`config.mk`:
```
export PLATFORM = ihp-sg13g2
export DESIGN_NAME = fetch_seq_ctrl_flat
export DESIGN_NICKNAME = d
export VERILOG_FILES = /design/src/rtl/fetch_seq_ctrl_if.sv /design/src/rtl/fetch_seq_ctrl.sv /design/src/flat_wrapper.sv
export SDC_FILE = /design/constraint.sdc
export NUM_CORES = 1
export LEC_CHECK = 0
export ABC_AREA = 1
export BUFFER_PORTS_ARGS = -buffer_cell sg13g2_buf_4
export CAP_MARGIN = 20
export CORE_MARGIN = 30
export CORE_UTILIZATION = 27
export CTS_CLUSTER_DIAMETER = 40
export DETAILED_ROUTE_END_ITERATION = 8
export PLACE_DENSITY = 0.54
export SLEW_MARGIN = 10
export SYNTH_ARGS = -nofsm -noshare
export SYNTH_HDL_FRONTEND = slang
export SYNTH_SLANG_ARGS = --single-unit
```
`constraint.sdc`:
```
create_clock -name clk -period 2.7 [get_ports clk]
set_input_delay 0.405 -clock clk [delete_from_list [all_inputs] [get_ports clk]]
set_output_delay 0.405 -clock clk [all_outputs]
set_load 0.005 [all_outputs]
```
`src/rtl/fetch_seq_ctrl_if.sv`:
```
// Fetch controller bus: imem req/gnt/rvalid, decode valid/ready, next-PC and flush.
// FETCH_ALIGN_CHECK_EN adds the fetch_misalign status signal.
interface fetch_seq_ctrl_if #(
   parameter int unsigned FLUSH_VEC_W = 32
);
   logic [31:0]            pc_out;
   logic [31:0]            npc_in;
   logic                   imem_req;
   logic [31:0]            imem_addr;
   logic                   imem_gnt;
   logic                   imem_rvalid;
   logic [31:0]            imem_rdata;
   logic [31:0]            inst_out;
   logic                   inst_valid;
   logic                   inst_ready;
   logic                   flush;
   logic [FLUSH_VEC_W-1:0] flush_pc;
   logic [31:0]            fetch_cnt;
   logic                   busy;
`ifdef FETCH_ALIGN_CHECK_EN
   logic                   fetch_misalign;

   modport master (
      output pc_out, imem_req, imem_addr, inst_out, inst_valid, fetch_cnt, busy, fetch_misalign,
      input  npc_in, imem_gnt, imem_rvalid, imem_rdata, inst_ready, flush, flush_pc
   );
   modport slave (
      input  pc_out, imem_req, imem_addr, inst_out, inst_valid, fetch_cnt, busy, fetch_misalign,
      output npc_in, imem_gnt, imem_rvalid, imem_rdata, inst_ready, flush, flush_pc
   );
`else
   modport master (
      output pc_out, imem_req, imem_addr, inst_out, inst_valid, fetch_cnt, busy,
      input  npc_in, imem_gnt, imem_rvalid, imem_rdata, inst_ready, flush, flush_pc
   );
   modport slave (
      input  pc_out, imem_req, imem_addr, inst_out, inst_valid, fetch_cnt, busy,
      output npc_in, imem_gnt, imem_rvalid, imem_rdata, inst_ready, flush, flush_pc
   );
`endif
endinterface

```
`src/rtl/fetch_seq_ctrl.sv`:
```
// PC sequencer and instruction fetch FSM with flush redirect and in-flight drain.
// Optional PC alignment checking (ERR state, fetch_misalign) under FETCH_ALIGN_CHECK_EN.
module fetch_seq_ctrl #(
   parameter logic [31:0] RESET_PC    = 32'h0000_3000,
   parameter int unsigned FLUSH_VEC_W = 32
) (
   input logic              clk,
   input logic              rstn,
   fetch_seq_ctrl_if.master bus
);

   localparam logic [2:0] S_IDLE  = 3'd0;
   localparam logic [2:0] S_REQ   = 3'd1;
   localparam logic [2:0] S_WAIT  = 3'd2;
   localparam logic [2:0] S_HOLD  = 3'd3;
   localparam logic [2:0] S_DRAIN = 3'd4;
   localparam logic [2:0] S_ERR   = 3'd5;

   logic [2:0]             state_q, state_d;
   logic [31:0]            pc_q, pc_d;
   logic [31:0]            inst_q, inst_d;
   logic                   valid_q, valid_d;
   logic [31:0]            cnt_q, cnt_d;
   logic                   load_pc;
   logic [31:0]            load_val;
   logic [FLUSH_VEC_W-1:0] flush_tgt;

   assign flush_tgt = bus.flush_pc;

`ifdef FETCH_ALIGN_CHECK_EN
   logic misalign_q, misalign_d;
`endif

   always_comb begin
      state_d  = state_q;
      pc_d     = pc_q;
      inst_d   = inst_q;
      valid_d  = valid_q;
      cnt_d    = cnt_q;
      load_pc  = 1'b0;
      load_val = pc_q;
`ifdef FETCH_ALIGN_CHECK_EN
      misalign_d = misalign_q;
`endif
      case (state_q)
         S_IDLE: begin
            state_d = S_REQ;
            if (bus.flush) begin
               load_pc  = 1'b1;
               load_val = flush_tgt;
            end
         end
         S_REQ: begin
            if (bus.flush) begin
               load_pc  = 1'b1;
               load_val = flush_tgt;
               // a grant taken in the flush cycle still owes a response
               state_d  = bus.imem_gnt ? S_DRAIN : S_REQ;
            end else if (bus.imem_gnt) begin
               state_d = S_WAIT;
            end
         end
         S_WAIT: begin
            if (bus.flush) begin
               load_pc  = 1'b1;
               load_val = flush_tgt;
               valid_d  = 1'b0;
               state_d  = bus.imem_rvalid ? S_REQ : S_DRAIN;
            end else if (bus.imem_rvalid) begin
               inst_d  = bus.imem_rdata;
               valid_d = 1'b1;
               state_d = S_HOLD;
            end
         end
         S_HOLD: begin
            if (bus.flush) begin
               load_pc  = 1'b1;
               load_val = flush_tgt;
               valid_d  = 1'b0;
               state_d  = S_REQ;
            end else if (bus.inst_ready) begin
               load_pc  = 1'b1;
               load_val = bus.npc_in;
               valid_d  = 1'b0;
               cnt_d    = cnt_q + 32'd1;
               state_d  = S_REQ;
            end
         end
         S_DRAIN: begin
            if (bus.flush) begin
               load_pc  = 1'b1;
               load_val = flush_tgt;
            end
            // the stale response retires the outstanding request even on a flush cycle
            if (bus.imem_rvalid) state_d = S_REQ;
         end
`ifdef FETCH_ALIGN_CHECK_EN
         S_ERR: begin
            valid_d = 1'b0;
            if (bus.flush) begin
               load_pc    = 1'b1;
               load_val   = flush_tgt;
               state_d    = S_REQ;
               misalign_d = 1'b0;
            end
         end
`endif
         default: state_d = S_IDLE;
      endcase

`ifdef FETCH_ALIGN_CHECK_EN
      if (load_pc && (load_val[1:0] != 2'b00)) begin
         state_d    = S_ERR;
         misalign_d = 1'b1;
      end
`endif
      if (load_pc) pc_d = load_val;
   end

   always_ff @(posedge clk or negedge rstn) begin
      if (!rstn) begin
         state_q <= S_IDLE;
         pc_q    <= RESET_PC;
         inst_q  <= '0;
         valid_q <= 1'b0;
         cnt_q   <= '0;
      end else begin
         state_q <= state_d;
         pc_q    <= pc_d;
         inst_q  <= inst_d;
         valid_q <= valid_d;
         cnt_q   <= cnt_d;
      end
   end

`ifdef FETCH_ALIGN_CHECK_EN
   always_ff @(posedge clk or negedge rstn) begin
      if (!rstn) misalign_q <= 1'b0;
      else       misalign_q <= misalign_d;
   end

   assign bus.fetch_misalign = misalign_q;
`endif

   assign bus.pc_out     = pc_q;
   assign bus.imem_req   = (state_q == S_REQ);
   assign bus.imem_addr  = pc_q;
   assign bus.inst_out   = inst_q;
   assign bus.inst_valid = valid_q;
   assign bus.fetch_cnt  = cnt_q;
   assign bus.busy       = (state_q != S_IDLE);

endmodule

```
`src/flat_wrapper.sv`:
```
// flat-port wrapper written by rule: the top's interface ports become plain ports
module fetch_seq_ctrl_flat 
#(
   parameter logic [31:0] RESET_PC    = 32'h0000_3000,
   parameter int unsigned FLUSH_VEC_W = 32
)
  (clk, rstn, bus_pc_out, bus_imem_req, bus_imem_addr, bus_inst_out, bus_inst_valid, bus_fetch_cnt, bus_busy, bus_npc_in, bus_imem_gnt, bus_imem_rvalid, bus_imem_rdata, bus_inst_ready, bus_flush, bus_flush_pc);
  fetch_seq_ctrl_if #(.FLUSH_VEC_W(FLUSH_VEC_W)) bus_i ();
  input logic clk;
  input logic rstn;
  output wire logic [$bits(bus_i.pc_out)-1:0] bus_pc_out;
  output wire logic [$bits(bus_i.imem_req)-1:0] bus_imem_req;
  output wire logic [$bits(bus_i.imem_addr)-1:0] bus_imem_addr;
  output wire logic [$bits(bus_i.inst_out)-1:0] bus_inst_out;
  output wire logic [$bits(bus_i.inst_valid)-1:0] bus_inst_valid;
  output wire logic [$bits(bus_i.fetch_cnt)-1:0] bus_fetch_cnt;
  output wire logic [$bits(bus_i.busy)-1:0] bus_busy;
  input wire logic [$bits(bus_i.npc_in)-1:0] bus_npc_in;
  input wire logic [$bits(bus_i.imem_gnt)-1:0] bus_imem_gnt;
  input wire logic [$bits(bus_i.imem_rvalid)-1:0] bus_imem_rvalid;
  input wire logic [$bits(bus_i.imem_rdata)-1:0] bus_imem_rdata;
  input wire logic [$bits(bus_i.inst_ready)-1:0] bus_inst_ready;
  input wire logic [$bits(bus_i.flush)-1:0] bus_flush;
  input wire logic [$bits(bus_i.flush_pc)-1:0] bus_flush_pc;
  assign bus_pc_out = bus_i.pc_out;
  assign bus_imem_req = bus_i.imem_req;
  assign bus_imem_addr = bus_i.imem_addr;
  assign bus_inst_out = bus_i.inst_out;
  assign bus_inst_valid = bus_i.inst_valid;
  assign bus_fetch_cnt = bus_i.fetch_cnt;
  assign bus_busy = bus_i.busy;
  assign bus_i.npc_in = bus_npc_in;
  assign bus_i.imem_gnt = bus_imem_gnt;
  assign bus_i.imem_rvalid = bus_imem_rvalid;
  assign bus_i.imem_rdata = bus_imem_rdata;
  assign bus_i.inst_ready = bus_inst_ready;
  assign bus_i.flush = bus_flush;
  assign bus_i.flush_pc = bus_flush_pc;
  fetch_seq_ctrl #(.RESET_PC(RESET_PC), .FLUSH_VEC_W(FLUSH_VEC_W)) u_core (.clk(clk), .rstn(rstn), .bus(bus_i));
endmodule
```
==> results by group, run 1 <==
Run status
  – Status: finished, violations left
  – Failing checks: max-fanout violations

Setup path
  – Cell mode on critical path: nor3_2
  – Worst-path fanout max: 8
  – Worst path max stage delay: 0.28 ns
  – CP arrival: 2.06 ns
  – Critical Path, Cell by Cell: nand3_1 > nor3_2 > nand4_1 > nor3_2 > nand4_1 > nor3_2 > nand3_1 > nand2_1 > nand2_1
  – Reg2Reg Setup Slack: 0.82 ns
  – Critical path's slowest cell: nor3_2
  – Reg2reg end: u_core.bus.fetch_cnt[28]
  – Worst Reg-to-Reg Cells: 9
  – Req. time, crit path: 2.88 ns
  – Worst setup EP type: flop
  – Kind of critical path: reg -> reg
  – Worst r2r src: u_core.state_q[0]
  – Startpoint types: flop

Clock tree
  – TritonCTS Sinks: 100
  – Clock Tree Buf Depth: 2
  – Post-CTS Hold Buffers: 0
  – H-tree levels: 4
  – Total CTS buffers: 17
  – CTS tree: built
  – Post_cts resized: 0
  – Reg clk slew, reported paths: 0.03 ns
  – Post-CTS Setup Inserts: 0
  – CTS root buf: buf_8
  – Clock latency on the worst-skew pair: 0.30 ns

STA
  – Final worst-path cycle share: 0.696
  – Rel. slew slack: 0.849
  – Actual slew at the worst max-slew pin: 0.378 ns
  – RSZ-0062 raised after global routing: no
  – Fin. max-slew vios: 0
  – Setup TNS: 0 ns
  – Final Hold Fails: 0
  – Clock Skews: 0.00430 ns
  – Max frequency: 0.532 GHz
  – Final setup viols: 0
  – Pins over their fanout limit: 1
  – Period minus WS final: 1.88 ns

Hold path
  – Hold depth: 1
  – Worst Hold Path EP: u_core.bus.fetch_cnt[31]
  – Hold Crit Start: u_core.bus.fetch_cnt[31]
  – Class of the worst hold path: reg -> reg

Global routing
  – Antenna violations before repair: 0
  – Vias in the first global route: 4143
  – Total grt overflow: 0
  – First-pass GRT wire length: 33.9 mm
  – Gr usage total: 0.0572
  – Largest net degree at the start of global routing: 17

Logic synthesis
  – Mean Syn Cell Area: 18.3 um^2
  – Syn Nets: 554
  – Synth warnings: 1
  – Cell Area, Synth: 8250 um^2
  – Seq/Total Area, Yosys: 0.594
  – Number of synthesized register bits: 100
  – Synth cell types: 21
  – Syn Inst Count: 452

Floorplan
  – # IOs: 233
  – Die width: 235 um
  – Die area: 55100 um^2
  – Core area: 30300 um^2
  – Die height: 235 um
  – # rows: 46
  – Starting density of the core: 0.272
  – Tap cell count: 0

Finish
  – P&R area growth vs syn: 49.9%
  – # diodes: 0
  – Commonest non-fill, non-tap cell in the layout: buf_4
  – Post-route cell area: 12400 um^2
  – Share of cells above drive strength 1: 0.359
  – Fillcell total: 1839
  – Commonest non-fill, non-tap cells in the layout: buf_4 (232), dfrbpq_1 (100), nor2_1 (42)
  – Net count, final: 796

Drt
  – DR vias: 3827
  – Routed Antenna Nets: 0
  – DR vias/cell: 5.44
  – WL/cell: 34.3 um
  – Initial DRT Pass Iterations: 4
  – Drt total wl: 24.1 mm
  – DR DRC count: 0
  – Initial DRC count: 131

Placed design
  – Placement-stage cell area: 11600 um^2
  – Placer Congestion: 0.591
  – Dpl hpwl: 20.8 mm
  – Port bufs: 232

Power
  – Max VDD drop: 0.00581 V
  – PwrDens: 449 nW/um^2
  – Leakage: 1230 nW

Job
  – Max_cap viols: 0
per-stage QoR:
stage / util / power, mW / hold slack (ns) / std cells / setup WS (ns)
after global routing: 0.408 / 5.80 / 0.265 / 704 / 0.546
after global placement: 0.381 / 4.23 / 0.278 / 675 / 0.700
final: 0.408 / 5.55 / 0.288 / 704 / 0.821
after floorplan: - / 3.21 / 0.268 / 452 / 1.05
after CTS: 0.408 / 5.63 / 0.270 / 704 / 0.779
after detailed placement: 0.381 / 4.24 / 0.282 / 675 / 0.636
how the worst max path moves through the flow:
stage	endpoint	slack, ns	cells past startpoint	startpoint
global route	u_core.bus.fetch_cnt[30]	0.55	9	u_core.state_q[0]
floorplan	u_core.bus.fetch_cnt[27]	1.05	8	bus_inst_ready
detailed placement	u_core.bus.fetch_cnt[28]	0.64	10	bus_inst_ready
finish	u_core.bus.fetch_cnt[28]	0.82	9	u_core.state_q[0]
CTS	u_core.bus.fetch_cnt[28]	0.78	9	u_core.state_q[0]
global placement	u_core.bus.fetch_cnt[28]	0.70	10	bus_inst_ready
cells in the mapped netlist:
| library cell | count | area, um^2 |
|---|---|---|
| nor2_1 | 42 | 305 |
| nand3_1 | 11 | 99.8 |
| xnor2_1 | 17 | 247 |
| and2_1 | 1 | 9.07 |
| nand4_1 | 7 | 76.2 |
| xor2_1 | 8 | 116 |
| nor4_1 | 1 | 10.9 |
| nor2b_1 | 8 | 72.6 |
| a21o_1 | 1 | 12.7 |
| inv_4 | 1 | 10.9 |
| nand2_1 | 31 | 225 |
| mux2_1 | 32 | 581 |
| inv_1 | 26 | 142 |
| nor3_1 | 7 | 63.5 |
| a21oi_1 | 36 | 327 |
| a22oi_1 | 4 | 43.4 |
| dfrbpq_1 | 100 | 4900 |
| nand2b_1 | 32 | 290 |
| nor3_2 | 3 | 49.0 |
| buf_1 | 49 | 356 |
| o21ai_1 | 35 | 318 |
cell families after synthesis:
| family | after synthesis | share of synthesized area |
|---|---|---|
| muxes | 32 | 0.0704 |
| and+or+nand+nor | 143 | 0.146 |
| buffers and inverters | 76 | 0.0616 |
| AOI/OAI and AO/OA | 76 | 0.0849 |
| xor gates and xnor gates | 25 | 0.0440 |
| DFF | 100 | 0.594 |
layout make-up:
cell class / instances / area [um^2] / share of cell area
sequential: 100 / 4900 / 0.396
clock buffer: 17 / 749 / 0.0606
multi-input combinational: 276 / 2840 / 0.230
clock inverter: 12 / 65.3 / 0.00528
timing repair buffer: 272 / 3660 / 0.296
inverter: 27 / 152 / 0.0123
state kept, by name (all words and copies together) (netlist names):
| name | flops |
|---|---|
| u_core.bus.inst_valid | 1 |
| u_core.state_q | 3 |
| u_core.bus.imem_addr | 32 |
| u_core.bus.fetch_cnt | 32 |
| u_core.bus.inst_out | 32 |
routing by layer:
| metal | up-vias | track usage | routed length [um] |
|---|---|---|---|
| Metal5 | - | 0 | 0 |
| Metal4 | 0 | 0 | 174 |
| Metal3 | 27 | 0.0905 | 10500 |
| Metal2 | 1759 | 0.144 | 13400 |
| Metal1 | 2041 | - | - |
critical path, delay by kind of cell, from the launching register on:
family           cells  cell delay [ns]
and+or+nand+nor      9             1.51
DFF                  1             0.24
power breakdown:
part	total (mW)	switching [mW]	internal, mW
Sequential	2.81	0.217	2.59
Clock	1.36	0.458	0.900
Combinational	1.39	0.520	0.867
Total	5.55	1.20	4.36
Note: power is estimated with default switching activity, not from simulation.
==> inputs of run 2 (changes only) <==
==> constraint.sdc (replaced) <==
create_clock -name clk -period 1.94 [get_ports clk]
set_input_delay 0.291 -clock clk [delete_from_list [all_inputs] [get_ports clk]]
set_output_delay 0.291 -clock clk [all_outputs]
set_load 0.005 [all_outputs]
==> results by group, run 2 (synthesized netlist as in run 1, its figures left out) <==
Run status
  – Status: finished, violations left
  – Failing checks: max-fanout violations

Power
  – Max VDD drop: 0.00471 V (-19%)
  – Psw: 1.67 mW (+40%)
  – Clock power frac: 0.243 (-0.002)
  – Comb power frac: 0.253 (+0.003)
  – Sw frac: 0.216 (+0.000283)
  – Leakage: 1220 nW (-0.77%)
  – Part of the power in registers: 0.504 (-0.002)
  – PwrDens: 622 nW/um^2 (+38%)
  – Int Power: 6.09 mW (+40%)

Setup path
  – Worst r2r src: u_core.state_q[0]
  – Cell mode on critical path: nor3_2
  – Worst path max stage delay: 0.27 ns (about the same)
  – Kind of critical path: reg -> reg
  – Critical Path, Cell by Cell: nand3_1 > nor3_2 > nand4_1 > nor3_2 > nand4_1 > nor3_2 > nand3_1 > nor2b_1
  – Worst Reg-to-Reg Cells: 8 (-1)
  – Worst setup EP type: flop
  – Worst Setup EP: u_core.bus.fetch_cnt[27]
  – Reg2reg end: u_core.bus.fetch_cnt[27]
  – CP arrival: 1.96 ns (-0.10 ns)
  – Worst-path fanout max: 8 (unchanged)
  – Critical path's slowest cell: nor3_2
  – Reg2Reg Setup Slack: 0.17 ns (-0.65 ns)
  – Startpoint types: flop
  – Critical Path Source: u_core.state_q[0]
  – Req. time, crit path: 2.12 ns (-0.76 ns)

Floorplan
  – Starting density of the core: 0.272 (unchanged)
  – Tap cell count: 0 (unchanged)
  – Die width: 235 um (unchanged)
  – Die area: 55100 um^2 (unchanged)
  – # IOs: 233 (unchanged)
  – Core area: 30300 um^2 (unchanged)
  – # rows: 46 (unchanged)
  – Die height: 235 um (unchanged)

STA
  – Final worst-path cycle share: 0.914 (+0.218)
  – RSZ-0062 raised after global routing: no
  – Actual slew at the worst max-slew pin: 0.466 ns (+0.0883 ns)
  – Clock Skews: 0.00702 ns (+0.00272 ns)
  – Max frequency: 0.564 GHz (+6.0%)
  – Period minus WS final: 1.77 ns (-0.106 ns)
  – Final setup viols: 0 (unchanged)
  – Pins over their fanout limit: 1 (unchanged)
  – Final Hold Fails: 0 (unchanged)
  – Setup TNS: 0 ns (unchanged)
  – Fin. max-slew vios: 0 (unchanged)
  – Rel. slew slack: 0.814 (-0.0352)

Finish
  – Storage cell area: 4900 um^2 (unchanged)
  – P&R area growth vs syn: 51.3%
  – Share of cells above drive strength 1: 0.364 (+0.00477)
  – # diodes: 0 (unchanged)
  – Commonest non-fill, non-tap cells in the layout: buf_4 (232), dfrbpq_1 (100), buf_1 (43)
  – Area occupied by multi-input gates: 2840 um^2 (unchanged)
  – Net count, final: 806 (+1.3%)
  – Core Util, Final: 0.412 (+0.00377)
  – Fillcell total: 1847 (+0.44%)
  – Commonest non-fill, non-tap cell in the layout: buf_4

Clock tree
  – CTS root buf: buf_8
  – Reg clk slew, reported paths: 0.03 ns (about the same)
  – CTS tree: built
  – Clock latency on the worst-skew pair: 0.30 ns (about the same)
  – Post-CTS Setup Inserts: 0 (unchanged)
  – Post_cts resized: 0 (unchanged)
  – Clock Tree Buf Depth: 2 (unchanged)
  – Total CTS buffers: 17 (unchanged)
  – TritonCTS Sinks: 100 (unchanged)
  – H-tree levels: 4 (unchanged)
  – Post-CTS Hold Buffers: 0 (unchanged)

Hold path
  – Class of the worst hold path: in -> reg

Global routing
  – First-pass GRT wire length: 34.1 mm (+0.53%)
  – Vias in the first global route: 4275 (+3.2%)
  – Largest net degree at the start of global routing: 17 (unchanged)
  – Gr usage total: 0.0573 (+0.0000875)
  – Antenna violations before repair: 0 (unchanged)
  – Total grt overflow: 0 (unchanged)

Drt
  – DR DRC count: 0 (unchanged)
  – Metal2 Wirelength: 13.2 mm (-1.5%)
  – Initial DRC count: 124 (-5.3%)
  – Initial DRT Pass Iterations: 4 (unchanged)
  – Metal3 Wirelength: 10.6 mm (+1.2%)
  – Routed Antenna Nets: 0 (unchanged)
  – Drt total wl: 24.1 mm (-0.26%)
  – WL Metal4: 189 um (+8.6%)
  – DR vias: 3901 (+1.9%)
  – DR vias/cell: 5.46 (+0.51%)
  – WL/cell: 33.7 um (-1.7%)

Placed design
  – Placer Congestion: 0.597 (+0.96%)
  – Port bufs: 232 (unchanged)
  – Dpl hpwl: 20.9 mm (+0.35%)

Job
  – Max_cap viols: 0 (unchanged)
run 2: worst min-delay path by stage:
stage	start	endpoint	slack [ns]	cells after the start
6_report	bus_imem_rdata[18]	u_core.bus.inst_out[18]	0.18	2
5_1_grt	bus_imem_rdata[10]	u_core.bus.inst_out[10]	0.14	2
4_1_cts	bus_imem_rdata[6]	u_core.bus.inst_out[6]	0.15	2
3_5_place_dp	u_core.bus.fetch_cnt[9]	u_core.bus.fetch_cnt[9]	0.28	1
3_3_place_gp	u_core.bus.fetch_cnt[31]	u_core.bus.fetch_cnt[31]	0.28	1
2_1_floorplan	u_core.bus.fetch_cnt[31]	u_core.bus.fetch_cnt[31]	0.27	1
run 2: layout make-up:
cell class,instances,area share
Clock buffer,17,0.0600
Timing Repair Buffer,282,0.302
Inverter,27,0.0122
Multi-Input combinational cell,276,0.228
Clock inverter,12,0.00523
Sequential cell,100,0.392
run 2: critical path: cells and delay by family (launching register included):
kind             cells  cell delay (ns)
and+or+nand+nor      8             1.43
DFF                  1             0.23
run 2: metal layers:
metal / share of wire / GRT usage / vias up
Metal3: 0.44 / 0.0922 / 28
Metal1: - / - / 2058
Metal5: 0 / 0 / -
Metal2: 0.55 / 0.142 / 1815
Metal4: 0.0079 / 0 / 0
run 2: power groups by stage:
stage               clock network [mW]  logic [mW]  registers, mW
finish                            1.89        1.96           3.91
floorplan                            0       0.628           3.84
CTS                               1.95        2.01           3.92
global placement                     0        1.99           3.92
detailed placement                   0        1.99           3.94
global route                      2.02        2.12           3.97
run 2: stage by stage:
| step | setup WS (ns) | std cells | power (mW) | instance area, um^2 | hold WS [ns] |
|---|---|---|---|---|---|
| 6_report | 0.167 | 714 | 7.76 | 12500 | 0.181 |
| 3_5_place_dp | 0.125 | 685 | 5.94 | 11700 | 0.284 |
| 3_3_place_gp | 0.187 | 685 | 5.91 | 11700 | 0.278 |
| 5_1_grt | 0.00226 | 714 | 8.11 | 12500 | 0.137 |
| 2_1_floorplan | 0.406 | 452 | 4.47 | 8250 | 0.268 |
| 4_1_cts | 0.150 | 714 | 7.88 | 12500 | 0.152 |
==> inputs of run 3 (changes only) <==
--- a/config.mk
+++ b/config.mk
@@ -9,10 +9,10 @@
 export BUFFER_PORTS_ARGS = -buffer_cell sg13g2_buf_4
 export CAP_MARGIN = 20
 export CORE_MARGIN = 30
-export CORE_UTILIZATION = 27
+export CORE_UTILIZATION = 45
 export CTS_CLUSTER_DIAMETER = 40
 export DETAILED_ROUTE_END_ITERATION = 8
-export PLACE_DENSITY = 0.54
+export PLACE_DENSITY = 0.81
 export SLEW_MARGIN = 10
 export SYNTH_ARGS = -nofsm -noshare
 export SYNTH_HDL_FRONTEND = slang
==> results by group, run 3 (synthesized netlist as in run 1, its figures left out) <==
Power
  – Leakage: 469 nW (-62%)
  – PwrDens: 578 nW/um^2 (-7.0%)
  – Clock power frac: 0.165 (-0.078)
  – Comb power frac: 0.281 (+0.028)
  – Psw: 1.57 mW (-6.4%)
  – Int Power: 5.47 mW (-10%)
  – Total Power: 7.03 mW (-9.4%)
  – Part of the power in registers: 0.554 (+0.050)
  – Sw frac: 0.222 (+0.00694)
  – Max VDD drop: 0.0162 V (+240%)

Floorplan
  – Tap cell count: 0 (unchanged)
  – # IOs: 233 (unchanged)
  – Core area: 17800 um^2 (-41%)
  – # rows: 35 (-24%)
  – Die height: 195 um (-17%)
  – Die area: 38200 um^2 (-31%)
  – Starting density of the core: 0.462 (+0.190)
  – Die width: 195 um (-17%)

Finish
  – Net count, final: 809 (+0.37%)
  – Commonest non-fill, non-tap cell in the layout: buf_4
  – Share of cells above drive strength 1: 0.364 (about the same)
  – # diodes: 0 (unchanged)
  – Commonest non-fill, non-tap cells in the layout: buf_4 (233), dfrbpq_1 (100), buf_1 (46)
  – P&R area growth vs syn: 47.4%

STA
  – Fin. max-slew vios: 0 (unchanged)
  – Pins over their fanout limit: 1 (unchanged)
  – Hold WS: 0.147 ns (-0.0334 ns)
  – Setup TNS: 0 ns (unchanged)
  – Final setup viols: 0 (unchanged)
  – Max frequency: 0.575 GHz (+1.9%)
  – Actual slew at the worst max-slew pin: 0.484 ns (+0.0176 ns)
  – RSZ-0062 raised after global routing: no
  – Period minus WS final: 1.74 ns (-0.0332 ns)
  – Clock Skews: 0.00361 ns (-0.00340 ns)
  – Final Hold Fails: 0 (unchanged)
  – Final worst-path cycle share: 0.897 (-0.0171)
  – Rel. slew slack: 0.807 (-0.00701)

Job
  – Max_cap viols: 0 (unchanged)

Setup path
  – Startpoint types: flop
  – CP arrival: 1.95 ns (about the same)
  – Worst setup EP type: flop
  – Worst-path fanout max: 8 (unchanged)
  – Kind of critical path: reg -> reg
  – Req. time, crit path: 2.15 ns (+0.03 ns)

Drt
  – Initial DRC count: 202 (+63%)
  – Initial DRT Pass Iterations: 4 (unchanged)
  – DR vias: 4038 (+3.5%)
  – Routed Antenna Nets: 0 (unchanged)
  – DR DRC count: 0 (unchanged)
  – Drt total wl: 23.5 mm (-2.5%)
  – DR vias/cell: 5.63 (+3.1%)
  – WL/cell: 32.7 um (-2.9%)

Placed design
  – Dpl hpwl: 20.1 mm (-3.7%)
  – Placer Congestion: 0.614 (+2.8%)
  – Port bufs: 232 (unchanged)

Clock tree
  – H-tree levels: 4 (unchanged)
  – Reg clk slew, reported paths: 0.04 ns (about the same)
  – Clock latency on the worst-skew pair: 0.33 ns (+0.03 ns)
  – Total CTS buffers: 17 (unchanged)
  – Clock Tree Buf Depth: 2 (unchanged)
  – TritonCTS Sinks: 100 (unchanged)
  – CTS root buf: buf_4
  – CTS tree: built
  – Post-CTS Hold Buffers: 0 (unchanged)

Run status
  – Failing checks: max-fanout violations
  – Status: finished, violations left

Global routing
  – Antenna violations before repair: 0 (unchanged)
  – Largest net degree at the start of global routing: 17 (unchanged)
  – Gr usage total: 0.0812 (+0.0239)
  – Vias in the first global route: 4221 (-1.3%)
  – Total grt overflow: 0 (unchanged)
  – First-pass GRT wire length: 34.2 mm (+0.32%)

Hold path
  – Class of the worst hold path: in -> reg
[run 3: cell count changes in the layout (fill, tap and decap cells not counted), sizes merged]
cell / delta
buf: +3
[run 3: final cells by class]
class | count | area (um^2)
timing repair buffer | 285 | 3810
sequential | 100 | 4900
clock inverter | 12 | 65.3
multi-input combinational | 276 | 2850
fill | 821 | 5680
inverter | 27 | 152
clock buffer | 17 | 392
[run 3: final timing paths]
path,start,to,slack [ns],depth (start not counted)
max in group asynchronous,rstn,u_core.bus.imem_addr[22],1.23,3
max,u_core.state_q[0],u_core.bus.fetch_cnt[30],0.20,10
min,bus_imem_rdata[27],u_core.bus.inst_out[27],0.15,2
min in group asynchronous,rstn,u_core.bus.inst_out[18],0.16,1
min reg2reg,u_core.bus.fetch_cnt[31],u_core.bus.fetch_cnt[31],0.29,1
max reg2reg,u_core.state_q[0],u_core.bus.fetch_cnt[30],0.20,10
[run 3: repair_timing]
item	in CTS	in global routing
setup buffers	0	2
endpoints found under the setup margin	0	7
gates resized for setup	0	1
hold endpoints to repair	0	0
[run 3: critical path: stages, from the launching register on]
cell and delay (ns):
dfrbpq_1 0.23, nand3_1 0.16, nor3_2 0.13, nand4_1 0.24, nor3_2 0.19, nand4_1 0.22, nor3_2 0.15, buf_8 0.11
nand3_1 0.07, nand2_1 0.06, nand2_1 0.06
[run 3: through the flow]
step	util	cells	setup WS [ns]	cell area (um^2)
finish	0.682	717	0.200	12200
global route	0.682	717	0.0324	12200
CTS	0.680	715	0.134	12100
detailed placement	0.654	686	0.105	11700
global placement	0.654	686	0.207	11700
floorplan	-	452	0.406	8250
[run 3: metal layers]
metal   wire length [um]  vias up  share of wire  global-route usage
Metal1                 -     2075              -                   -
Metal5                 0        -              0                   0
Metal4               293        0          0.012                   0
Metal2             13600     1908           0.58               0.219
Metal3              9580       55           0.41               0.117
[run 3: power groups by stage]
stage / clock network, mW / registers (mW) / logic (mW)
CTS: 1.19 / 3.90 / 2.01
floorplan: 0 / 3.84 / 0.628
detailed placement: 0 / 3.93 / 1.99
global route: 1.27 / 3.95 / 2.14
global placement: 0 / 3.90 / 1.95
finish: 1.16 / 3.90 / 1.97
